This design was run with a modified .lib file in place of the original IHP SG13G2 PDK's. Gate delays, capacitances and power were changed (see the excerpt below), so these are not the results of the original IHP SG13G2. The PDK's .lef, .gds and wire RC files are unchanged.

### src/rtl/regfile_mp_if.sv
// Bus bundle for the multi-port register file.
// master: ID-stage requester (read addresses, writes, clear request).
// slave: the register file (read data, init_busy).
//
// Signals:
//   clear_req  master->slave  one-cycle pulse starting a clear sequence
//   rd_addr    master->slave  NRD packed read addresses, port i at [i*AW +: AW]
//   rd_data    slave->master  NRD packed read data, port i at [i*XLEN +: XLEN]
//   we0/waddr0/wdata0  master->slave  write port 0
//   we1/waddr1/wdata1  master->slave  write port 1 (wins over port 0)
//   init_busy  slave->master  high while the array is being cleared
interface regfile_mp_if #(
    parameter int XLEN = 64,
    parameter int NREG = 32,
    parameter int NRD  = 2,
    parameter int AW   = $clog2(NREG)
);
    logic                 clear_req;
    logic [NRD*AW-1:0]    rd_addr;
    logic [NRD*XLEN-1:0]  rd_data;
    logic                 we0;
    logic [AW-1:0]        waddr0;
    logic [XLEN-1:0]      wdata0;
    logic                 we1;
    logic [AW-1:0]        waddr1;
    logic [XLEN-1:0]      wdata1;
    logic                 init_busy;

    modport master (
        output clear_req,
        output rd_addr,
        input  rd_data,
        output we0,
        output waddr0,
        output wdata0,
        output we1,
        output waddr1,
        output wdata1,
        input  init_busy
    );

    modport slave (
        input  clear_req,
        input  rd_addr,
        output rd_data,
        input  we0,
        input  waddr0,
        input  wdata0,
        input  we1,
        input  waddr1,
        input  wdata1,
        output init_busy
    );
endinterface

### src/rtl/regfile_mp.sv
// Multi-port integer register file with two prioritised write ports,
// optional write-to-read bypass and a hardware clear sequencer.
//
// Ports:
//   clk    rising-edge clock
//   reset  synchronous, active-high; restarts the clear sequence
//   bus    regfile_mp_if.slave: NRD combinational reads, writes on
//          ports 0/1 (port 1 wins), clear_req, registered init_busy
module regfile_mp #(
    parameter int XLEN   = 64,
    parameter int NREG   = 32,
    parameter int NRD    = 2,
    parameter int BYPASS = 1,
    parameter int AW     = $clog2(NREG)
) (
    input  logic          clk,
    input  logic          reset,
    regfile_mp_if.slave   bus
);

    typedef enum logic {
        S_INIT,
        S_IDLE
    } state_t;

    localparam logic [AW-1:0] FIRST = AW'(1);
    localparam logic [AW-1:0] LAST  = AW'(NREG - 1);

    state_t              r_state;
    logic [AW-1:0]       r_ptr;
    logic                r_busy;

    // Entry 0 reads as zero and is never stored.
    logic [XLEN-1:0]     r_mem [1:NREG-1];

    logic                w_idle_wr;
    logic                w_wr0;
    logic                w_wr1;
    logic [NRD*XLEN-1:0] w_rd_data;

    function automatic logic in_range(input logic [AW-1:0] a);
        return (a != '0) && (int'(a) < NREG);
    endfunction

    // Writes are taken only in IDLE and never on the clear_req cycle.
    assign w_idle_wr = (r_state == S_IDLE) && !reset && !bus.clear_req;
    assign w_wr0     = w_idle_wr && bus.we0 && in_range(bus.waddr0);
    assign w_wr1     = w_idle_wr && bus.we1 && in_range(bus.waddr1);

    always_ff @(posedge clk) begin
        if (reset) begin
            r_state <= S_INIT;
            r_ptr   <= FIRST;
            r_busy  <= 1'b1;
        end else begin
            case (r_state)
                S_INIT: begin
                    if (r_ptr == LAST) begin
                        r_state <= S_IDLE;
                        r_busy  <= 1'b0;
                    end else begin
                        r_ptr <= r_ptr + FIRST;
                    end
                end
                S_IDLE: begin
                    if (bus.clear_req) begin
                        r_state <= S_INIT;
                        r_ptr   <= FIRST;
                        r_busy  <= 1'b1;
                    end
                end
                default: begin
                    r_state <= S_INIT;
                    r_ptr   <= FIRST;
                    r_busy  <= 1'b1;
                end
            endcase
        end
    end

    // Array has no reset: contents survive reset until the clear
    // sequence that follows release overwrites them.
    always_ff @(posedge clk) begin
        if (!reset) begin
            if (r_state == S_INIT) begin
                r_mem[r_ptr] <= '0;
            end else begin
                if (w_wr0) begin
                    r_mem[bus.waddr0] <= bus.wdata0;
                end
                // Later assignment wins on an address collision.
                if (w_wr1) begin
                    r_mem[bus.waddr1] <= bus.wdata1;
                end
            end
        end
    end

    always_comb begin
        logic [AW-1:0]   v_a;
        logic [XLEN-1:0] v_d;
        w_rd_data = '0;
        v_a       = '0;
        v_d       = '0;
        for (int p = 0; p < NRD; p++) begin
            v_a = bus.rd_addr[p*AW +: AW];
            v_d = '0;
            if (!reset && !r_busy && in_range(v_a)) begin
                if (BYPASS != 0 && w_wr1 && bus.waddr1 == v_a) begin
                    v_d = bus.wdata1;
                end else if (BYPASS != 0 && w_wr0 && bus.waddr0 == v_a) begin
                    v_d = bus.wdata0;
                end else begin
                    v_d = r_mem[v_a];
                end
            end
            w_rd_data[p*XLEN +: XLEN] = v_d;
        end
    end

    assign bus.rd_data   = w_rd_data;
    assign bus.init_busy = r_busy;

endmodule

### src/flat_wrapper.sv
// flat-port wrapper written by rule: the top's interface ports become plain ports
module regfile_mp_flat 
#(
    parameter int XLEN   = 64,
    parameter int NREG   = 32,
    parameter int NRD    = 2,
    parameter int BYPASS = 1,
    parameter int AW     = $clog2(NREG)
)
  (clk, reset, bus_clear_req, bus_rd_addr, bus_rd_data, bus_we0, bus_waddr0, bus_wdata0, bus_we1, bus_waddr1, bus_wdata1, bus_init_busy);
  regfile_mp_if #(.XLEN(XLEN), .NREG(NREG), .NRD(NRD), .AW(AW)) bus_i ();
  input  logic clk;
  input  logic reset;
  input wire logic [$bits(bus_i.clear_req)-1:0] bus_clear_req;
  input wire logic [$bits(bus_i.rd_addr)-1:0] bus_rd_addr;
  output wire logic [$bits(bus_i.rd_data)-1:0] bus_rd_data;
  input wire logic [$bits(bus_i.we0)-1:0] bus_we0;
  input wire logic [$bits(bus_i.waddr0)-1:0] bus_waddr0;
  input wire logic [$bits(bus_i.wdata0)-1:0] bus_wdata0;
  input wire logic [$bits(bus_i.we1)-1:0] bus_we1;
  input wire logic [$bits(bus_i.waddr1)-1:0] bus_waddr1;
  input wire logic [$bits(bus_i.wdata1)-1:0] bus_wdata1;
  output wire logic [$bits(bus_i.init_busy)-1:0] bus_init_busy;
  assign bus_i.clear_req = bus_clear_req;
  assign bus_i.rd_addr = bus_rd_addr;
  assign bus_rd_data = bus_i.rd_data;
  assign bus_i.we0 = bus_we0;
  assign bus_i.waddr0 = bus_waddr0;
  assign bus_i.wdata0 = bus_wdata0;
  assign bus_i.we1 = bus_we1;
  assign bus_i.waddr1 = bus_waddr1;
  assign bus_i.wdata1 = bus_wdata1;
  assign bus_init_busy = bus_i.init_busy;
  regfile_mp #(.XLEN(XLEN), .NREG(NREG), .NRD(NRD), .BYPASS(BYPASS), .AW(AW)) u_core (.clk(clk), .reset(reset), .bus(bus_i));
endmodule
### config.mk
export PLATFORM = ihp-sg13g2
export DESIGN_NAME = regfile_mp_flat
export DESIGN_NICKNAME = d
export VERILOG_FILES = /design/src/rtl/regfile_mp_if.sv /design/src/rtl/regfile_mp.sv /design/src/flat_wrapper.sv
export SDC_FILE = /design/constraint.sdc
export NUM_CORES = 2
export LEC_CHECK = 0
export BUFFER_PORTS_ARGS = -buffer_cell sg13g2_buf_2
export CORE_MARGIN = 20
export CORE_UTILIZATION = 35
export DETAILED_ROUTE_END_ITERATION = 10
export LIB_FILES = /design/modified/sg13g2_stdcell_typ_1p20V_25C.lib
export PLACE_DENSITY_LB_ADDON = 0.3
export SETUP_SLACK_MARGIN = 0.15
export SLEW_MARGIN = 40
export SYNTH_ARGS = -nofsm -noshare
export SYNTH_HDL_FRONTEND = slang
export SYNTH_SLANG_ARGS = --single-unit
### constraint.sdc
create_clock -name clk -period 4.71 [get_ports clk]
set_clock_uncertainty 0.15 [all_clocks]
set_input_delay 0.942 -clock clk [delete_from_list [all_inputs] [get_ports clk]]
set_output_delay 0.942 -clock clk [all_outputs]
set_load 0.005 [all_outputs]
### ihp-sg13g2_excerpts/config.mk
# From ihp-sg13g2/config.mk (excerpt)
# A value set with ?= is a default, which the design's own settings replace.
export DONT_USE_CELLS += \
sg13g2_lgcp_1 \
sg13g2_sighold \
sg13g2_slgcp_1 \
sg13g2_dfrbp_2
export IO_PLACER_V ?= Metal2
export IO_PLACER_H ?= Metal3
export MIN_ROUTING_LAYER    ?= Metal2
export MAX_ROUTING_LAYER    ?= Metal5
### ihp-sg13g2_excerpts/tech.lef
# From ihp-sg13g2/lef/sg13g2_tech.lef (excerpt)
LAYER Metal1
  TYPE ROUTING ;
  DIRECTION HORIZONTAL ;
  PITCH 0.42 ;
  WIDTH 0.16 ;
END Metal1
LAYER Metal2
  TYPE ROUTING ;
  DIRECTION VERTICAL ;
  PITCH 0.48 ;
  WIDTH 0.20 ;
END Metal2
LAYER Metal3
  TYPE ROUTING ;
  DIRECTION HORIZONTAL ;
  PITCH 0.42 ;
  WIDTH 0.20 ;
END Metal3
LAYER Metal4
  TYPE ROUTING ;
  DIRECTION VERTICAL ;
  PITCH 0.48 ;
  WIDTH 0.20 ;
END Metal4
LAYER Metal5
  TYPE ROUTING ;
  DIRECTION HORIZONTAL ;
  PITCH 0.42 ;
  WIDTH 0.20 ;
END Metal5
# From ihp-sg13g2/lef/sg13g2_stdcell.lef (excerpt)
SITE CoreSite
  CLASS CORE ;
  SIZE 0.48 BY 3.78 ;
END CoreSite
### ihp-sg13g2_excerpts/setRC.tcl
# From ihp-sg13g2/setRC.tcl (excerpt)
# kohm/um and pF/um, for estimates until the routed wires are extracted.
set_layer_rc -layer Metal2 -resistance 2.53519E-03 -capacitance 1.69121E-04
set_layer_rc -layer Metal3 -resistance 1.54329E-03 -capacitance 1.82832E-04
set_layer_rc -layer Metal4 -resistance 6.31424E-04 -capacitance 1.66454E-04
set_layer_rc -layer Metal5 -resistance 6.84051E-04 -capacitance 8.57431E-05
set_wire_rc -signal -resistance 2.07259E-03 -capacitance 1.73072E-04
set_wire_rc -clock -resistance 2.48603E-03 -capacitance 1.44812E-04
### ihp-sg13g2_excerpts/modified/cells.lib
/* modified .lib (not the original values) */
/* Excerpt of the modified library that the flow read. Cells: for some kinds of gate, the type with
   the most total area after synthesis. Some cells of the worst setup path after synthesis are
   included. Some of that path's arcs have their delay table, with only the index points near the
   path's slews and loads. Of an arc's conditions, only those that set its delay on the path are
   kept. Further tables are examples, with their first few index points only. Everything else is
   left out. */
/* /design/modified/sg13g2_stdcell_typ_1p20V_25C.lib (modified) */
library (sg13g2_stdcell_typ_1p20V_25C) {
  delay_model : table_lookup;
  capacitive_load_unit (1,pf);
  leakage_power_unit : "1pW";
  time_unit : "1ns";
  voltage_unit : "1V";
  nom_voltage : 1.2;
  power_lut_template (POWER_7x7ds1) {
    variable_1 : input_transition_time;
    variable_2 : total_output_net_capacitance;
  }
  lu_table_template (TIMING_DELAY_7x7ds1) {
    variable_1 : input_net_transition;
    variable_2 : total_output_net_capacitance;
  }
  power_lut_template (passive_POWER_7x1ds1) {
    variable_1 : input_transition_time;
  }
  cell (sg13g2_a21oi_1) {
    area : 9.072;
    cell_leakage_power : 165.992;
    pin (Y) {
      direction : "output";
      function : "!((A1*A2)+B1)";
      timing () {
        related_pin : "A1";
        timing_sense : negative_unate;
        timing_type : combinational;
        cell_rise (TIMING_DELAY_7x7ds1) {
          index_1 ("0.0186, 0.0966, 0.174");
          index_2 ("0.001, 0.0234");
          values ( \
            "0.0431574, 0.164407", \
            "0.066836, 0.194269", \
            "0.0797977, 0.219376" \
          );
        }
      }
      internal_power () {
        related_pin : "B1";
        rise_power (POWER_7x7ds1) {
          index_1 ("0.0186, 0.0966");
          index_2 ("0.001, 0.0234");
          values ( \
            "0.00176382, 0.00211574", \
            "0.00171707, 0.00192001" \
          );
        }
      }
    }
    pin (A1) {
      direction : "input";
      capacitance : 0.00274267;
    }
    pin (A2) {
      direction : "input";
      capacitance : 0.00277504;
    }
    pin (B1) {
      direction : "input";
      capacitance : 0.00261924;
    }
  }
  cell (sg13g2_and2_1) {
    area : 9.072;
    cell_leakage_power : 115.592;
    pin (X) {
      direction : "output";
      function : "(A*B)";
      timing () {
        related_pin : "A";
        timing_sense : positive_unate;
        timing_type : combinational;
        cell_rise (TIMING_DELAY_7x7ds1) {
          index_1 ("0.0186, 0.0966");
          index_2 ("0.001, 0.0234");
          values ( \
            "0.0656345, 0.133731", \
            "0.0975023, 0.166563" \
          );
        }
      }
    }
    pin (A) {
      direction : "input";
      capacitance : 0.00254256;
    }
    pin (B) {
      direction : "input";
      capacitance : 0.00253612;
    }
  }
  cell (sg13g2_buf_2) {
    area : 9.072;
    cell_leakage_power : 167.021;
    pin (X) {
      direction : "output";
      function : "A";
      timing () {
        related_pin : "A";
        timing_sense : positive_unate;
        timing_type : combinational;
        cell_rise (TIMING_DELAY_7x7ds1) {
          index_1 ("0.0186, 0.0966");
          index_2 ("0.001, 0.0468, 0.078, 0.1296, 0.216");
          values ( \
            "0.0543863, 0.122416, 0.164868, 0.23466, 0.351446", \
            "0.0907031, 0.159781, 0.202187, 0.271931, 0.388491" \
          );
        }
      }
    }
    pin (A) {
      direction : "input";
      capacitance : 0.0024621;
    }
  }
  cell (sg13g2_buf_4) {
    area : 14.5152;
    pin (X) {
      direction : "output";
      function : "A";
      timing () {
        related_pin : "A";
        timing_sense : positive_unate;
        timing_type : combinational;
        cell_rise (TIMING_DELAY_7x7ds1) {
          index_1 ("0.0186, 0.0966");
          index_2 ("0.001, 0.0936");
          values ( \
            "0.0687368, 0.142078", \
            "0.109185, 0.183673" \
          );
        }
      }
    }
    pin (A) {
      direction : "input";
      capacitance : 0.00348002;
    }
  }
  cell (sg13g2_buf_8) {
    area : 23.5872;
    pin (X) {
      direction : "output";
      function : "A";
      timing () {
        related_pin : "A";
        timing_sense : positive_unate;
        timing_type : combinational;
        cell_rise (TIMING_DELAY_7x7ds1) {
          index_1 ("0.0186, 0.0966, 0.174");
          index_2 ("0.001, 0.1872");
          values ( \
            "0.0541943, 0.12485", \
            "0.0908681, 0.162664", \
            "0.114728, 0.188428" \
          );
        }
      }
    }
    pin (A) {
      direction : "input";
      capacitance : 0.00805183;
    }
  }
  cell (sg13g2_dfrbpq_1) {
    area : 48.9888;
    cell_leakage_power : 811.72;
    pin (Q) {
      direction : "output";
      function : "IQ";
      timing () {
        related_pin : "CLK";
        timing_sense : non_unate;
        timing_type : rising_edge;
        cell_rise (TIMING_DELAY_7x7ds1) {
          index_1 ("0.0186, 0.0966");
          index_2 ("0.001, 0.0234");
          values ( \
            "0.179759, 0.254789", \
            "0.222965, 0.298657" \
          );
        }
      }
    }
    pin (CLK) {
      direction : "input";
      capacitance : 0.00371137;
      internal_power () {
        rise_power (passive_POWER_7x1ds1) {
          index_1 ("0.0186, 0.0966, 0.174");
          values ( \
            "0.0114887, 0.0110869, 0.0111144" \
          );
        }
      }
    }
    pin (D) {
      direction : "input";
      capacitance : 0.00190229;
    }
    pin (RESET_B) {
      direction : "input";
      capacitance : 0.00681612;
    }
    ff (IQ,IQN) {
      clear : "RESET_B'";
      clocked_on : "CLK";
      next_state : "D";
    }
  }
  cell (sg13g2_inv_1) {
    area : 5.4432;
    cell_leakage_power : 76.2339;
    pin (Y) {
      direction : "output";
      function : "!(A)";
      timing () {
        related_pin : "A";
        timing_sense : negative_unate;
        timing_type : combinational;
        cell_rise (TIMING_DELAY_7x7ds1) {
          index_1 ("0.0186, 0.0966, 0.174");
          index_2 ("0.001, 0.0234");
          values ( \
            "0.0193308, 0.0798031", \
            "0.0374434, 0.119736", \
            "0.0464917, 0.151368" \
          );
        }
      }
    }
    pin (A) {
      direction : "input";
      capacitance : 0.0025807;
    }
  }
  cell (sg13g2_mux2_1) {
    area : 18.144;
    cell_leakage_power : 214.315;
    pin (X) {
      direction : "output";
      function : "(!S*A0)+(S*A1)";
      internal_power () {
        related_pin : "S";
        rise_power (POWER_7x7ds1) {
          index_1 ("0.0186, 0.0966");
          index_2 ("0.001, 0.0234, 0.039");
          values ( \
            "0.0084414, 0.00879535, 0.00882093", \
            "0.00835645, 0.00869246, 0.00874677" \
          );
        }
      }
    }
    pin (A0) {
      direction : "input";
      capacitance : 0.00283616;
    }
    pin (A1) {
      direction : "input";
      capacitance : 0.0029423;
    }
    pin (S) {
      direction : "input";
      capacitance : 0.00515132;
    }
  }
  cell (sg13g2_mux4_1) {
    area : 38.1024;
    pin (X) {
      direction : "output";
      function : "(A0*(!S0*!S1))+(A1*(S0*!S1))+(A2*(!S0*S1))+(A3*(S0*S1))";
      timing () {
        related_pin : "S0";
        timing_sense : negative_unate;
        timing_type : combinational;
        when : "(A2 * !A3 * S1)";
        cell_fall (TIMING_DELAY_7x7ds1) {
          index_1 ("0.174, 0.3294");
          index_2 ("0.001, 0.0234, 0.039");
          values ( \
            "0.259685, 0.3404, 0.380296", \
            "0.296848, 0.377372, 0.417106" \
          );
        }
      }
    }
    pin (A0) {
      direction : "input";
      capacitance : 0.00283805;
    }
    pin (A1) {
      direction : "input";
      capacitance : 0.00281493;
    }
    pin (A2) {
      direction : "input";
      capacitance : 0.00283667;
    }
    pin (A3) {
      direction : "input";
      capacitance : 0.00289967;
    }
    pin (S0) {
      direction : "input";
      capacitance : 0.00841376;
    }
    pin (S1) {
      direction : "input";
      capacitance : 0.00511841;
    }
  }
  cell (sg13g2_nand2_1) {
    area : 7.2576;
    cell_leakage_power : 134.868;
    pin (Y) {
      direction : "output";
      function : "!(A*B)";
      timing () {
        related_pin : "A";
        timing_sense : negative_unate;
        timing_type : combinational;
        cell_rise (TIMING_DELAY_7x7ds1) {
          index_1 ("0.0186, 0.0966");
          index_2 ("0.001, 0.0234");
          values ( \
            "0.0249898, 0.0955463", \
            "0.0480762, 0.142464" \
          );
        }
      }
    }
    pin (A) {
      direction : "input";
      capacitance : 0.00389601;
    }
    pin (B) {
      direction : "input";
      capacitance : 0.00402046;
    }
  }
  cell (sg13g2_nor2_1) {
    area : 7.2576;
    cell_leakage_power : 153.408;
    pin (Y) {
      direction : "output";
      function : "!(A+B)";
      timing () {
        related_pin : "A";
        timing_sense : negative_unate;
        timing_type : combinational;
        cell_rise (TIMING_DELAY_7x7ds1) {
          index_1 ("0.0186, 0.0966, 0.174");
          index_2 ("0.001, 0.0234, 0.039");
          values ( \
            "0.0486596, 0.200584, 0.304727", \
            "0.0761083, 0.236686, 0.34118", \
            "0.0910229, 0.268187, 0.374014" \
          );
        }
      }
    }
    pin (A) {
      direction : "input";
      capacitance : 0.00410492;
    }
    pin (B) {
      direction : "input";
      capacitance : 0.00394073;
    }
  }
  cell (sg13g2_o21ai_1) {
    area : 9.072;
    cell_leakage_power : 173.497;
    pin (Y) {
      direction : "output";
      function : "!((A1+A2)*B1)";
      timing () {
        related_pin : "A2";
        timing_sense : negative_unate;
        timing_type : combinational;
        cell_rise (TIMING_DELAY_7x7ds1) {
          index_1 ("0.0186, 0.0966");
          index_2 ("0.001, 0.0234");
          values ( \
            "0.064917, 0.240164", \
            "0.0975661, 0.279711" \
          );
        }
        cell_fall (TIMING_DELAY_7x7ds1) {
          index_1 ("0.0186, 0.0966, 0.174");
          index_2 ("0.001, 0.0234, 0.039");
          values ( \
            "0.0436479, 0.148377, 0.219625", \
            "0.0694478, 0.187303, 0.25947", \
            "0.0835511, 0.219394, 0.294983" \
          );
        }
      }
    }
    pin (A1) {
      direction : "input";
      capacitance : 0.00333783;
    }
    pin (A2) {
      direction : "input";
      capacitance : 0.00330719;
    }
    pin (B1) {
      direction : "input";
      capacitance : 0.00317753;
    }
  }
  cell (sg13g2_or4_1) {
    area : 14.5152;
    cell_leakage_power : 162.583;
    pin (X) {
      direction : "output";
      function : "(A+B+C+D)";
      timing () {
        related_pin : "A";
        timing_sense : positive_unate;
        timing_type : combinational;
        cell_rise (TIMING_DELAY_7x7ds1) {
          index_1 ("0.0186, 0.0966, 0.174");
          index_2 ("0.001, 0.0234");
          values ( \
            "0.063497, 0.12896", \
            "0.103992, 0.169311", \
            "0.131975, 0.198455" \
          );
        }
      }
    }
    pin (A) {
      direction : "input";
      capacitance : 0.00287251;
    }
    pin (B) {
      direction : "input";
      capacitance : 0.00277184;
    }
    pin (C) {
      direction : "input";
      capacitance : 0.00273547;
    }
    pin (D) {
      direction : "input";
      capacitance : 0.00264434;
    }
  }
  cell (sg13g2_tiehi) {
    area : 7.2576;
    cell_leakage_power : 48.1949;
    pin (L_HI) {
      direction : "output";
      function : "1";
    }
  }
  cell (sg13g2_xnor2_1) {
    area : 14.5152;
    cell_leakage_power : 204.505;
    pin (Y) {
      direction : "output";
      function : "!(A^B)";
      timing () {
        related_pin : "A";
        timing_sense : non_unate;
        timing_type : combinational;
        cell_rise (TIMING_DELAY_7x7ds1) {
          index_1 ("0.0186, 0.0966");
          index_2 ("0.001, 0.0234");
          values ( \
            "0.0674512, 0.231155", \
            "0.101603, 0.271043" \
          );
        }
      }
    }
    pin (A) {
      direction : "input";
      capacitance : 0.00545314;
    }
    pin (B) {
      direction : "input";
      capacitance : 0.00493566;
    }
  }
}
Results with the modified .lib:
Cells and area after synthesis, for the excerpt's cell types
Instances and area
  dfrbpq_1: number 1991, area 97536.7 µm²
  a21oi_1: number 3028, area 27470.0 µm²
  mux2_1: number 1490, area 27034.6 µm²
  mux4_1: number 549, area 20918.2 µm²
  nor2_1: number 2666, area 19348.8 µm²
  buf_2: number 726, area 6586.3 µm²
  o21ai_1: number 672, area 6096.4 µm²
  buf_4: number 340, area 4935.2 µm²
  nand2_1: number 607, area 4405.4 µm²
  buf_8: number 174, area 4104.2 µm²
  and2_1: number 205, area 1859.8 µm²
  inv_1: number 92, area 500.8 µm²
  or4_1: number 28, area 406.4 µm²
  xnor2_1: number 15, area 217.7 µm²
  tiehi: number 1, area 7.3 µm²
  other types (24): number 2325, area 24040.0 µm²
  total: number 14909, area 245467.6 µm²

Cell delays on the worst setup path before layout
Ideal clock, no wire load.
Launch
  path type: input port to output port
  input arrival: 0.9420 ns
Arc by arc
  buf_2: pins A->X, edge in and out rise->rise, input transition 0.0000 ns, load capacitance 0.0086 pF, arc delay 0.0570 ns
  buf_4: pins A->X, edge in and out rise->rise, input transition 0.0280 ns, load capacitance 0.0376 pF, arc delay 0.1027 ns
  buf_8: pins A->X, edge in and out rise->rise, input transition 0.0525 ns, load capacitance 0.0359 pF, arc delay 0.0835 ns
  buf_4: pins A->X, edge in and out rise->rise, input transition 0.0317 ns, load capacitance 0.0503 pF, arc delay 0.1147 ns
  buf_4: pins A->X, edge in and out rise->rise, input transition 0.0642 ns, load capacitance 0.0550 pF, arc delay 0.1356 ns
  buf_8: pins A->X, edge in and out rise->rise, input transition 0.0692 ns, load capacitance 0.0715 pF, arc delay 0.1050 ns
  buf_2: pins A->X, edge in and out rise->rise, input transition 0.0487 ns, load capacitance 0.1003 pF, arc delay 0.2094 ns
  mux4_1: pins S0->X, edge in and out rise->fall, input transition 0.2058 ns, load capacitance 0.0031 pF, arc delay 0.2749 ns
  o21ai_1: pins A2->Y, edge in and out fall->rise, input transition 0.0415 ns, load capacitance 0.0035 pF, arc delay 0.0942 ns
  o21ai_1: pins A2->Y, edge in and out rise->fall, input transition 0.0825 ns, load capacitance 0.0050 pF, arc delay 0.0854 ns
At the end point
  arrival time: 2.2043 ns
  data required time: 3.6180 ns
  path slack: 1.4137 ns

Results with the modified .lib:
==> impl_metrics.yaml <==
worst_setup_path:
  critPathKind: "input port to output port"
  cp.arrival_ns: 3.38
  worst_r2r_path_depth: 11
  crit_fanout: 8
  path_cells: "buf_2 > buf_2 > buf_4 > buf_1 > buf_1 > mux4_1 > mux2_1 > a22oi_1 > a221oi_1 > nand2b_1 > buf_2"
  path_buf_inv: 6
  worstSetupStartpoint: "bus_rd_addr[1]"
  cp_slowest_cell: "a221oi_1"
  rr_endpoint: "u_core.r_mem[22][62]$_DFFE_PP_"
  critPathTopFamily: "buffers and inverters"
  worst-endpoint-required_ns: 3.62
  end_kind: "output port"
  cp_common_cell: "buf_2"
  start_kind: "input port"
  slowest_delay_ns: 0.37
  reg2reg_from: "u_core.r_state$_SDFF_PP0_"
  regToRegSetupSlack_ns: 0.89
clock_tree:
  tritoncts: "done"
  cts-hold-fix-buffers: 0
  cts_buffers: 322
  cts-root-buf: "buf_16"
  insertion_delay_ns: 0.43
  clockBufferDepth: 4
  clock_sinks: 1991
  clk_pin_slew_ns: 0.03
  htreeDepth: 6
placement:
  placed_cell_area_mm2: 0.262
  portBuffers: 281
  dp_hpwl_um: 705000
  dpl_worst_slack_ns: 0.0556
  gp_congestion: 0.534
global_routing:
  grt_pass1_wl_um: 1180000
  grt_pass1_vias: 118000
  grtUsageTotal_pct: 14.2
  grt_overflow: 0
  antenna_found_initial: 27
  grt_max_degree: 9
route:
  ant_nets: 0
  firstDrtPassIters: 5
  remaining_drc_errors: 0
  route.vias.total: 128000
  viasPerCell: 7.00
  first_iter_violations: 11900
  wl_per_cell_um: 48.7
  wirelength_um: 891000
timing:
  drv_slew: 0
  drv_fanout: 8
  worstMarginPinSlew_ns: 1.18
  fin_crit_ns: 4.47
  relSlewSlack_pct: 53.1
  setup_viol: 0
  hold_viol_final: 0
  post-route-period-util_pct: 94.9
  rsz0062_at_grt: "false"
  setup_tns_ns: 0
  max_freq_ghz: 0.224
  setup_ws_ns: 0.242
finish:
  final_cell_mix: "a21oi_1, nor2_1, buf_1"
  stdcell_area_mm2: 0.277
  final_common_cell: "a21oi_1"
  num-fill-cells: 43100
  syn_to_final_growth_pct: 13.0
  nets: 18400
  drive_gt1_share_pct: 6.82
die:
  start_util_pct: 35.3
  tapCellCount: 0
  core_mm2: 0.696
  fp.dieArea_mm2: 0.770
  die_x_um: 877
  pin_count: 282
  die_y_um: 877
  rows: 220
power:
  power_density_mw_per_mm2: 159
  ir_worst_vdd_mv: 4.19
  power_mw: 44.0
  cellLeakagePower_nw: 24300
logic_synthesis:
  syn_avg_cell_area_um2: 16.5
  yosys_warnings: 1
  seq_area_frac_synth_pct: 39.7
  ys_ff_latch: 1991
  yosysTopAreaCell: "dfrbpq_1"
  synth.top_cell.area_share_pct: 39.7
  yosysUniqueCellTypes: 39
  syn_area_mm2: 0.245
  synth_area_leaders: "dfrbpq_1, a21oi_1, mux2_1"
  synthCells: 14900
worst_hold_path:
  hp-class: "flop to flop"
  hold_end: "u_core.r_mem[31][13]$_DFFE_PP_"
  hold_path_depth: 2
  hold_start: "u_core.r_mem[31][13]$_DFFE_PP_"
job:
  drv_cap: 0
outcome:
  outcome: "complete, but fails checks"
  violations: "fanout limit"
logic make-up (layout without fill, tap and decap cells):
group                  count (synthesis)  in the layout  share of synthesized area [%]
AO/OA/AOI/OAI                       4497           4497                           17.5
other                                  1           2030                        0.00296
AND/OR/NAND/NOR                     4277           4277                           13.7
buffers and inverters               2082           3434                           9.38
multiplexers                        2039           2039                           19.5
flip-flops                          1991           1991                           39.7
XOR/XNOR                              22             22                          0.130
stage by stage:
stage	hold WS [ns]	util, %	cells
after CTS	0.199	39.8	18200
final	0.201	39.8	18300
after detailed placement	0.190	37.6	17900
after floorplan	0.165	-	16900
after global routing	0.215	39.8	18300
after global placement	0.185	37.6	17900
cell type report:
| type | instances | area [um2] | share of cell area [%] |
|---|---|---|---|
| tie cells | 1991 | 14400 | 5.21 |
| flip-flops and latches | 1991 | 97500 | 35.2 |
| inverters | 94 | 517 | 0.186 |
| multi-input cells | 10800 | 125000 | 45.1 |
| clock buffers | 330 | 14900 | 5.39 |
| diodes | 39 | 212 | 0.0765 |
| repair buffers | 3010 | 24700 | 8.92 |
cells in the mapped netlist:
master	instances
and2_1	205
nand3_1	41
a221oi_1	200
buf_1	710
o21ai_1	672
nor2b_2	3
nor3_2	5
nand3b_1	1
nor2b_1	266
nand2b_1	254
a21oi_1	3028
nand2_1	607
inv_1	92
a22oi_1	548
buf_2	726
mux4_1	549
or2_1	26
xor2_1	7
inv_2	2
a21o_1	27
buf_4	340
nand4_1	13
mux2_1	1490
xnor2_1	15
dfrbpq_1	1991
nor2_1	2666
nor3_1	46
buf_8	174
a21oi_2	22
and3_1	42
or4_1	28
nor4_1	4
and4_1	27
nand2_2	24
nor4_2	7
buf_16	38
nor2_2	8
or3_1	4
tiehi	1
flip-flops by register name, indices dropped and copies added, names as in the netlist:
signal and cells:
u_core.bus.init_busy 1, u_core.r_ptr 5, u_core.r_mem 1984, u_core.r_state 1
power by group:
part	switching (mW)	internal [mW]
sequential	0.641	25.2
clock	6.35	8.16
combinational	2.18	1.47
total	9.17	34.8
worst max path at each step:
stage	cells after the start	end
global placement	12	bus_rd_data[39]
global route	13	bus_rd_data[96]
finish	11	bus_rd_data[36]
detailed placement	12	bus_rd_data[39]
CTS	12	bus_rd_data[39]
floorplan	10	bus_rd_data[10]
worst min-delay path, stage by stage, from the launching register on:
cell and delay, ns:
dfrbpq_1 0.22, nand2_1 0.05, a22oi_1 0.05
per-layer routing:
layer | GRT usage [%] | wire [um] | up-vias
Metal1 | - | - | 59400
Metal2 | 30.9 | 389000 | 61700
Metal3 | 24.9 | 425000 | 6672
Metal4 | 1.45 | 71800 | 264
Metal5 | 0.139 | 4840 | -
timing repair:
item / 4_1_cts / 5_1_grt
setup endpoints to repair: 3 / 51
cloned: 0 / 0
resized for setup: 2 / 21
setup buffers: 0 / 3
pin swaps: 2 / 4
hold endpoints to repair: 0 / 0
Note: power is estimated with default switching activity, not from simulation.
